$ cat config.mk
export PLATFORM = ihp-sg13g2
export DESIGN_NAME = enemy_wave_control
export DESIGN_NICKNAME = d
export VERILOG_FILES = /design/src/rtl/enemy_wave_control.sv
export SDC_FILE = /design/constraint.sdc
export NUM_CORES = 1
export LEC_CHECK = 0
export CORE_ASPECT_RATIO = 1.75
export CORE_MARGIN = 22
export CORE_UTILIZATION = 40
export CTS_CLUSTER_DIAMETER = 150
export DETAILED_ROUTE_END_ITERATION = 10
export DONT_BUFFER_PORTS = 1
export GPL_ROUTABILITY_DRIVEN = 0
export PLACE_DENSITY = 0.6
export SYNTH_ARGS = -nofsm -noshare
export SYNTH_HDL_FRONTEND = slang
export SYNTH_SLANG_ARGS = --single-unit
$ cat constraint.sdc
create_clock -name clk -period 1.73 [get_ports clk]
set_clock_uncertainty 0.15 [all_clocks]
set_input_delay 0 -clock clk [delete_from_list [all_inputs] [get_ports clk]]
set_output_delay 0 -clock clk [all_outputs]
set_load 0.02 [all_outputs]
$ cat src/rtl/enemy_wave_control.sv
// Enemy wave controller: N slots spawned from an LFSR on a slow tick, each marching toward one of several bases.
// Latency: spawn, kill and ground-arrival effects appear one cycle after the tick or kill sample that caused them.
// Backpressure: none; a spawn tick that finds every slot busy is dropped and flagged on spawn_missed.
module enemy_wave_control #(
    parameter int          N_ENEMIES = 4,
    parameter int          OUT_WIDTH = 8,
    parameter int          N_BASES   = 3,
    parameter int          SPEED_DIV = 2_500_000,
    parameter int          SPAWN_DIV = 100_000_000,
    parameter int          Y_GROUND  = 240,
    parameter logic [15:0] LFSR_SEED = 16'hACE1
) (
    input  logic                           clk,
    input  logic                           rst,
    input  logic                           en,
    input  logic [N_ENEMIES-1:0]           kill,
    output logic [N_ENEMIES*OUT_WIDTH-1:0] xenemy,
    output logic [N_ENEMIES*OUT_WIDTH-1:0] yenemy,
    output logic [N_ENEMIES-1:0]           alive,
    output logic                           base_hit,
    output logic [2:0]                     base_id,
    output logic                           spawn_missed,
    output logic [15:0]                    kill_count
);

    localparam int SPD_W  = (SPEED_DIV > 1) ? $clog2(SPEED_DIV) : 1;
    localparam int SPN_W  = (SPAWN_DIV > 1) ? $clog2(SPAWN_DIV) : 1;
    localparam int BASE_W = (N_BASES > 1) ? $clog2(N_BASES) : 1;
    localparam logic [SPD_W-1:0]     SPD_LAST = SPD_W'(SPEED_DIV - 1);
    localparam logic [SPN_W-1:0]     SPN_LAST = SPN_W'(SPAWN_DIV - 1);
    localparam logic [OUT_WIDTH-1:0] Y_GND    = OUT_WIDTH'(Y_GROUND);

    // Base b sits at the centre of the b-th of N_BASES equal strips across the screen.
    function automatic logic [N_BASES*OUT_WIDTH-1:0] calc_targets();
        logic [N_BASES*OUT_WIDTH-1:0] t;
        t = '0;
        for (int b = 0; b < N_BASES; b++)
            t[b*OUT_WIDTH +: OUT_WIDTH] =
                OUT_WIDTH'((longint'(2*b + 1) << OUT_WIDTH) / longint'(2*N_BASES));
        return t;
    endfunction

    localparam logic [N_BASES*OUT_WIDTH-1:0] TARGET_X = calc_targets();

    typedef enum logic {FREE = 1'b0, ACTIVE = 1'b1} slot_state_t;

    slot_state_t          state  [N_ENEMIES];
    logic [OUT_WIDTH-1:0] x_q    [N_ENEMIES];
    logic [OUT_WIDTH-1:0] y_q    [N_ENEMIES];
    logic [BASE_W-1:0]    base_q [N_ENEMIES];
    logic [SPD_W-1:0]     speed_cnt;
    logic [SPN_W-1:0]     spawn_cnt;
    logic [15:0]          lfsr;

    logic                 speed_tick;
    logic                 spawn_tick;
    logic                 lfsr_fb;
    logic [BASE_W-1:0]    spawn_base;
    logic [N_ENEMIES-1:0] is_active;
    logic [N_ENEMIES-1:0] killed;
    logic [N_ENEMIES-1:0] arrive;
    logic [N_ENEMIES-1:0] alloc;
    logic [OUT_WIDTH-1:0] tgt_x  [N_ENEMIES];
    logic [OUT_WIDTH-1:0] x_step [N_ENEMIES];
    logic [OUT_WIDTH-1:0] y_step [N_ENEMIES];
    logic                 any_free;
    logic                 any_hit;
    logic [BASE_W-1:0]    hit_base;
    logic [4:0]           n_kill;
    logic [16:0]          kill_sum;

    assign speed_tick = en && (speed_cnt == SPD_LAST);
    assign spawn_tick = en && (spawn_cnt == SPN_LAST);
    assign lfsr_fb    = lfsr[15] ^ lfsr[13] ^ lfsr[12] ^ lfsr[10];
    assign spawn_base = BASE_W'({8'd0, lfsr[15:8]} % 16'(N_BASES));
    assign kill_sum   = {1'b0, kill_count} + {12'd0, n_kill};
    assign alive      = is_active;

    // Allocation looks only at slots free at the start of the cycle, so a slot
    // being killed or landing this cycle is never re-spawned in the same cycle.
    always_comb begin
        any_free = 1'b0;
        any_hit  = 1'b0;
        hit_base = '0;
        n_kill   = '0;
        alloc    = '0;
        for (int i = 0; i < N_ENEMIES; i++) begin
            is_active[i] = (state[i] == ACTIVE);
            killed[i]    = kill[i] && is_active[i];
            tgt_x[i]     = TARGET_X[int'(base_q[i])*OUT_WIDTH +: OUT_WIDTH];
            y_step[i]    = y_q[i] + 1'b1;
            if (x_q[i] < tgt_x[i])
                x_step[i] = x_q[i] + 1'b1;
            else if (x_q[i] > tgt_x[i])
                x_step[i] = x_q[i] - 1'b1;
            else
                x_step[i] = x_q[i];
            arrive[i] = is_active[i] && speed_tick && (y_step[i] == Y_GND);
            if (killed[i])
                n_kill = n_kill + 1'b1;
            if (arrive[i] && !killed[i] && !any_hit) begin
                any_hit  = 1'b1;
                hit_base = base_q[i];
            end
            if (!is_active[i] && !any_free) begin
                alloc[i] = 1'b1;
                any_free = 1'b1;
            end
        end
    end

    always_comb begin
        xenemy = '0;
        yenemy = '0;
        for (int i = 0; i < N_ENEMIES; i++) begin
            xenemy[i*OUT_WIDTH +: OUT_WIDTH] = x_q[i];
            yenemy[i*OUT_WIDTH +: OUT_WIDTH] = y_q[i];
        end
    end

    always_ff @(posedge clk or negedge rst) begin
        if (!rst) begin
            speed_cnt    <= '0;
            spawn_cnt    <= '0;
            lfsr         <= LFSR_SEED;
            base_hit     <= 1'b0;
            base_id      <= '0;
            spawn_missed <= 1'b0;
            kill_count   <= '0;
            for (int i = 0; i < N_ENEMIES; i++) begin
                state[i]  <= FREE;
                x_q[i]    <= '0;
                y_q[i]    <= '0;
                base_q[i] <= '0;
            end
        end else begin
            lfsr <= {lfsr[14:0], lfsr_fb};
            if (en) begin
                speed_cnt <= speed_tick ? '0 : speed_cnt + 1'b1;
                spawn_cnt <= spawn_tick ? '0 : spawn_cnt + 1'b1;
            end
            base_hit     <= any_hit;
            spawn_missed <= spawn_tick && !any_free;
            if (any_hit)
                base_id <= 3'(hit_base);
            if (n_kill != '0)
                kill_count <= kill_sum[16] ? 16'hFFFF : kill_sum[15:0];
            for (int i = 0; i < N_ENEMIES; i++) begin
                case (state[i])
                    FREE: begin
                        if (spawn_tick && alloc[i]) begin
                            state[i]  <= ACTIVE;
                            x_q[i]    <= OUT_WIDTH'(lfsr);
                            y_q[i]    <= '0;
                            base_q[i] <= spawn_base;
                        end
                    end
                    ACTIVE: begin
                        // Kill takes priority over landing; both just release the slot.
                        if (killed[i] || arrive[i]) begin
                            state[i] <= FREE;
                            x_q[i]   <= '0;
                            y_q[i]   <= '0;
                        end else if (speed_tick) begin
                            x_q[i] <= x_step[i];
                            y_q[i] <= y_step[i];
                        end
                    end
                endcase
            end
        end
    end

endmodule

==> flow_metrics.env, run 1 <==
export IMPL_clockRootBuffer="buf_8"
export IMPL_layout_area_overhead_vs_synth_pct=20.2
export IMPL_clock_fmax_mhz=557
export IMPL_place_inst=1318
export IMPL_portBuffers=0
export IMPL_finalMaxSlewViolations=0
export IMPL_dr_pass1_iters=4
export IMPL_vdd_drop_max_mv=7.58
export IMPL_vias_per_cell=6.40
export IMPL_cp_end_kind="register"
export IMPL_taps=0
export IMPL_final_instance_count_excl_fill=1423
export IMPL_crit_path_max_incr_delay_ps=210
export IMPL_cp_start_kind="register"
export IMPL_synthFlopType="dfrbpq_1"
export IMPL_overflow=0
export IMPL_num_antenna_cells=0
export IMPL_path_clk_slew_ps=30
export IMPL_cts_buffer_depth=3
export IMPL_cp_cell_sequence="nor4_2 > and4_1 > buf_1 > nand4_1 > buf_4 > nor3_2 > nor2b_2 > nand2b_2 > buf_8 > o21ai_1 > o21ai_1"
export IMPL_violations="negative hold slack, max-fanout violations, negative setup slack"
export IMPL_cts_buffers=49
export IMPL_min_period_ps=1790
export IMPL_p_per_area_nw_per_um2=478
export IMPL_ant_nets=0
export IMPL_slowest_stage="and4_1"
export IMPL_ys_warn_count=1
export IMPL_finalInstanceArea_um2=21400
export IMPL_totalWireLength_um=39100
export IMPL_yosysUniqueCellTypes=37
export IMPL_synth_seq_cells=161
export IMPL_dieArea_um2=65700
export IMPL_final_util=0.487
export IMPL_placed_cell_area_um2=18900
export IMPL_path_class="register to register"
export IMPL_grt_max_degree=162
export IMPL_cp_data_arrival_time_ps=1900
export IMPL_drt_iter0_markers=624
export IMPL_syn_nets=1181
export IMPL_start_util=0.406
export IMPL_required_ps=1840
export IMPL_grt_total_usage=0.0782
export IMPL_rows=73
export IMPL_io_pins=96
export IMPL_wl_per_cell_um=27.5
export IMPL_grt_pass1_vias=8507
export IMPL_core_area_um2=43800
export IMPL_insertion_delay_ps=380
export IMPL_setup_violations=34
export IMPL_cts_htree_levels=5
export IMPL_hold_class="input port to async pin"
export IMPL_antenna_found_initial=0
export IMPL_outcome="finished, violations left"
export IMPL_hold_slack_ps=-394
export IMPL_hold_viol_final=92
export IMPL_leakage_nw=1530
export IMPL_netlist_instances=1174
export IMPL_remaining_drc_errors=0
export IMPL_synth_area_um2=17800
export IMPL_cts_tree="built"
export IMPL_clkSinkCount=161
export IMPL_vias=9109
export IMPL_fin_nets=1428
export IMPL_finalSetupTns_ps=-1050
export IMPL_setup_ws_ps=-63.8
export IMPL_slew_headroom=0.887
export IMPL_hpwl_um=29000
export IMPL_dieHeight_um=323
export IMPL_ys_seq_area_frac=0.444
export IMPL_rrSetupSlack_ps=-60
export IMPL_worstPathMaxFanout=8
export IMPL_avgSynthCellArea_um2=15.1
export IMPL_drive_gt1_frac=0.112
export IMPL_cap_violations=0
export IMPL_crit_top_cell="o21ai_1"
export IMPL_worst_pin_slew_ps=283
export IMPL_place_ws_ps=-87.4
export IMPL_fp_dieW_um=203
export IMPL_grt_pass1_wl_um=59100
export IMPL_rsz0062_at_grt="yes"
export IMPL_timing_final_crit_share=1.04
export IMPL_drv_fanout=2
-- flip-flops by register name (all words and copies together), names as in the netlist --
| signal | cells |
|---|---|
| alive | 4 |
| spawn_missed | 1 |
| lfsr | 16 |
| base_hit | 1 |
| base_q | 8 |
| speed_cnt | 22 |
| base_id | 2 |
| xenemy | 32 |
| yenemy | 32 |
| spawn_cnt | 27 |
| kill_count | 16 |
-- final timing paths --
check	start	to	cells past startpoint
max	spawn_cnt[25]	xenemy[18]	11
min	rst	kill_count[4]	0
max reg2reg	spawn_cnt[25]	xenemy[18]	11
min reg2reg	lfsr[5]	lfsr[6]	0
max in group asynchronous	rst	yenemy[29]	3
min in group clk	kill[0]	kill_count[2]	6
-- per-stage QoR --
stage / power, mW / hold WS, ps
global route: 10.5 / -267
detailed placement: 6.16 / -59.1
global placement: 6.14 / -66.2
finish: 10.2 / -394
CTS: 10.2 / -354
floorplan: 5.96 / -53.0
-- worst max-delay path: cells and delay by family, from the launching register on --
family	cells	cell delay, ps
buffers and inverters	3	310
and+or+nand+nor	6	860
AOI/OAI and AO/OA	2	160
DFF	1	180
-- report_power, final --
group / switching (mW) / total [mW] / internal (mW)
Sequential: 0.135 / 5.45 / 5.31
Combinational: 0.398 / 0.726 / 0.327
Clock: 1.27 / 4.04 / 2.76
Total: 1.81 / 10.2 / 8.40
-- Yosys cell counts (2+ instances only) --
cell type | instances | share of area
nor2_1 | 126 | 0.051
and4_1 | 20 | 0.016
and2_1 | 34 | 0.017
dfrbpq_1 | 161 | 0.44
or2_1 | 21 | 0.011
buf_4 | 4 | 0.0033
xnor2_1 | 42 | 0.034
a21o_1 | 14 | 0.010
buf_8 | 2 | 0.0027
nor4_1 | 18 | 0.011
nand3_1 | 40 | 0.020
a21oi_1 | 46 | 0.023
nor3_1 | 27 | 0.014
and3_1 | 14 | 0.010
mux2_1 | 43 | 0.044
buf_2 | 11 | 0.0056
a221oi_1 | 9 | 0.0073
nand2b_1 | 21 | 0.011
inv_1 | 44 | 0.013
buf_1 | 88 | 0.036
nor3_2 | 3 | 0.0028
o21ai_1 | 133 | 0.068
nor4_2 | 3 | 0.0037
a22oi_1 | 38 | 0.023
xor2_1 | 30 | 0.024
nand3b_1 | 3 | 0.0021
or4_1 | 5 | 0.0041
nor2b_1 | 31 | 0.016
or3_1 | 6 | 0.0043
nand2_1 | 93 | 0.038
nand4_1 | 38 | 0.023
-- per-layer routing --
layer	GRT usage	wire length (µm)	up-vias
Metal5	0	0	-
Metal4	0.00238	1620	0
Metal3	0.100	14400	224
Metal2	0.225	23100	4192
Metal1	-	-	4693
-- logic make-up after synthesis --
group,Yosys count,share of synthesized area
AND/OR/NAND/NOR,506,0.258
buffers and inverters,151,0.0639
flip-flops,161,0.444
XOR/XNOR,72,0.0588
AO/OA/AOI/OAI,240,0.132
multiplexers,43,0.0439
other,1,0.000408
-- layout by cell type, fill, tap and decap left out, types with 4 or more instances in the layout --
cell type,count
o21ai_1,133
nor3_2,10
xnor2_1,42
nand4_1,38
inv_1,45
nor2_2,4
xor2_1,30
nand2_2,9
a21oi_1,42
a21oi_2,4
a21o_1,14
nor4_2,10
buf_2,26
and2_1,34
and4_1,17
or4_1,5
dfrbpq_2,8
a22oi_1,38
dlygate4sd3_1,8
buf_16,18
nand3_1,40
nor2b_1,27
nand2b_1,18
dfrbpq_1,153
nand2_1,84
and3_1,14
buf_8,48
or2_1,21
nor4_1,11
mux2_1,43
buf_1,245
nor2b_2,5
nor3_1,20
nor2_1,123
buf_4,9
or3_1,6
a221oi_1,9
-- timing repair --
item                                    4_1_cts  5_1_grt
endpoints found under the setup margin       51       94
cloned                                        0        0
resized for setup                            13       59
setup buffers                                 7       34
hold buffers                                  6        4
pin swaps                                     9       46
hold endpoints to repair                    263       70
-- layout make-up --
class	instances	area, µm²
Clock buffer	52	1530
Clock inverter	1	5.44
Fill cell	2578	22500
Inverter	45	247
Multi-Input combinational cell	861	8980
Sequential cell	161	7900
Tie cell	1	7.26
Timing Repair Buffer	302	2700
No activity file was read; power rests on OpenSTA's default activity.
==> run 2: changes to the inputs <==
--- a/config.mk
+++ b/config.mk
@@ -5,6 +5,7 @@
 export SDC_FILE = /design/constraint.sdc
 export NUM_CORES = 1
 export LEC_CHECK = 0
+export CAP_MARGIN = 20
 export CORE_ASPECT_RATIO = 1.75
 export CORE_MARGIN = 22
 export CORE_UTILIZATION = 40
@@ -13,6 +14,7 @@
 export DONT_BUFFER_PORTS = 1
 export GPL_ROUTABILITY_DRIVEN = 0
 export PLACE_DENSITY = 0.6
+export SKIP_CTS_REPAIR_TIMING = 1
 export SYNTH_ARGS = -nofsm -noshare
 export SYNTH_HDL_FRONTEND = slang
 export SYNTH_SLANG_ARGS = --single-unit
==> flow_metrics.env, run 2 (synthesized netlist as in run 1, its figures left out) <==
export IMPL_min_period_ps=1800
export IMPL_vdd_drop_max_mv=10.2
export IMPL_finalMaxSlewViolations=0
export IMPL_antenna_found_initial=0
export IMPL_rsz0062_at_grt="yes"
export IMPL_dieHeight_um=323
export IMPL_start_util=0.406
export IMPL_cp_start_kind="register"
export IMPL_slowest_stage="and4_1"
export IMPL_dieArea_um2=65700
export IMPL_outcome="finished, violations left"
export IMPL_wl_metal4_um=1860
export IMPL_wl_metal3_um=14500
export IMPL_hold_class="input port to async pin"
export IMPL_hold_slack_ps=-393
export IMPL_worst_pin_slew_ps=256
export IMPL_required_ps=1830
export IMPL_num_fill_cells=2604
export IMPL_hold_viol_final=92
export IMPL_clockRootBuffer="buf_8"
export IMPL_cts_htree_levels=5
export IMPL_num_antenna_cells=0
export IMPL_setup_violations=19
export IMPL_clkSinkCount=161
export IMPL_remaining_drc_errors=0
export IMPL_dr_pass1_iters=5
export IMPL_grt_pass1_wl_um=58700
export IMPL_io_pins=96
export IMPL_layout_common_cells="buf_1 (240), dfrbpq_1 (150), o21ai_1 (133)"
export IMPL_taps=0
export IMPL_finalSetupTns_ps=-543
export IMPL_hpwl_um=29000
export IMPL_final_common_cell="buf_1"
export IMPL_cp_cell_sequence="nand4_1 > nor4_2 > and4_1 > nand4_1 > buf_2 > a22oi_1 > buf_2 > nor2b_2 > nand3_1 > o21ai_1"
export IMPL_rows=73
export IMPL_grt_max_degree=162
export IMPL_cp_data_arrival_time_ps=1900
export IMPL_drive_gt1_frac=0.101
export IMPL_overflow=0
export IMPL_insertion_delay_ps=380
export IMPL_core_area_um2=43800
export IMPL_vias=9096
export IMPL_fp_dieW_um=203
export IMPL_p_total_mw=10.2
export IMPL_grt_pass1_vias=8449
export IMPL_leakage_nw=1540
export IMPL_ant_nets=0
export IMPL_fin_nets=1414
export IMPL_cts_buffers=49
export IMPL_slew_headroom=0.898
export IMPL_totalWireLength_um=38900
export IMPL_path_clk_slew_ps=30
export IMPL_cts_tree="built"
export IMPL_timing_final_crit_share=1.04
export IMPL_portBuffers=0
export IMPL_layout_area_overhead_vs_synth_pct=18.4
export IMPL_grt_total_usage=0.0778
export IMPL_clock_fmax_mhz=555
export IMPL_metal2_length_um=22600
export IMPL_vias_per_cell=6.46
export IMPL_drv_fanout=3
export IMPL_crit_path_max_incr_delay_ps=190
export IMPL_wl_per_cell_um=27.6
export IMPL_cp_end_kind="register"
export IMPL_worstPathMaxFanout=7
export IMPL_violations="negative hold slack, max-fanout violations, negative setup slack"
export IMPL_cts_buffer_depth=3
export IMPL_cap_violations=0
export IMPL_final_util=0.480
export IMPL_p_per_area_nw_per_um2=485
export IMPL_setup_ws_ps=-72.2
export IMPL_drt_iter0_markers=620
export IMPL_cp_num_buf_inv=2
export IMPL_path_class="register to register"
export IMPL_critical_path_top_delay_family="simple AND/OR/NAND/NOR gates"
==> run 2: cell count changes in the layout (fill, tap and decap cells not counted), moves of 3 or more <==
cell,delta
dfrbpq_2,+3
nor3_1,+4
buf_1,-5
dfrbpq_1,-3
buf_4,+4
buf_8,-9
nor3_2,-4
==> run 2: per-stage QoR <==
| step | worst slack, ps | instances | cell area (µm²) | hold slack (ps) |
|---|---|---|---|---|
| 2_1_floorplan | -46.3 | 1174 | 17900 | -53.0 |
| 3_3_place_gp | -64.7 | 1318 | 18900 | -66.2 |
| 3_5_place_dp | -87.4 | 1318 | 18900 | -59.1 |
| 4_1_cts | -91.9 | 1371 | 20400 | -465 |
| 5_1_grt | -241 | 1409 | 21100 | -267 |
| 6_report | -72.2 | 1409 | 21100 | -393 |
==> run 2: worst register-to-register path, stage delays in order, from the launching register on <==
cell and delay [ps]:
dfrbpq_2 180, nand4_1 160, nor4_2 170, and4_1 190, nand4_1 120, buf_2 110, a22oi_1 70, buf_2 130
nor2b_2 170, nand3_1 130, o21ai_1 100
==> run 2: path summary, 6_finish.rpt <==
kind | cells after the start | slack (ps) | to | start
min reg2reg | 0 | 80 | lfsr[6] | lfsr[5]
max reg2reg | 10 | -70 | yenemy[26] | spawn_cnt[16]
min in group clk | 6 | 20 | kill_count[2] | kill[0]
min | 0 | -390 | kill_count[4] | rst
max | 10 | -70 | yenemy[26] | spawn_cnt[16]
max in group asynchronous | 3 | 1120 | spawn_missed | rst
==> run 2: final cells by class <==
type	instances	area (µm²)	area share
clock buffer	52	1530	0.0725
tie	1	7.26	0.000345
multi-input combinational	861	8900	0.423
clock inverter	1	5.44	0.000259
sequential	161	7910	0.376
timing repair buffer	288	2460	0.117
inverter	45	247	0.0117
==> run 2: report_power, final <==
group	switching [mW]	internal, mW
sequential	0.134	5.32
combinational	0.397	0.321
clock	1.27	2.76
==> run 2: routing by layer <==
metal	part of all wire	global-route usage	vias up
Metal4	0.048	0.00238	2
Metal3	0.37	0.100	257
Metal2	0.58	0.224	4184
Metal1	-	-	4653
Metal5	0.00013	0	-
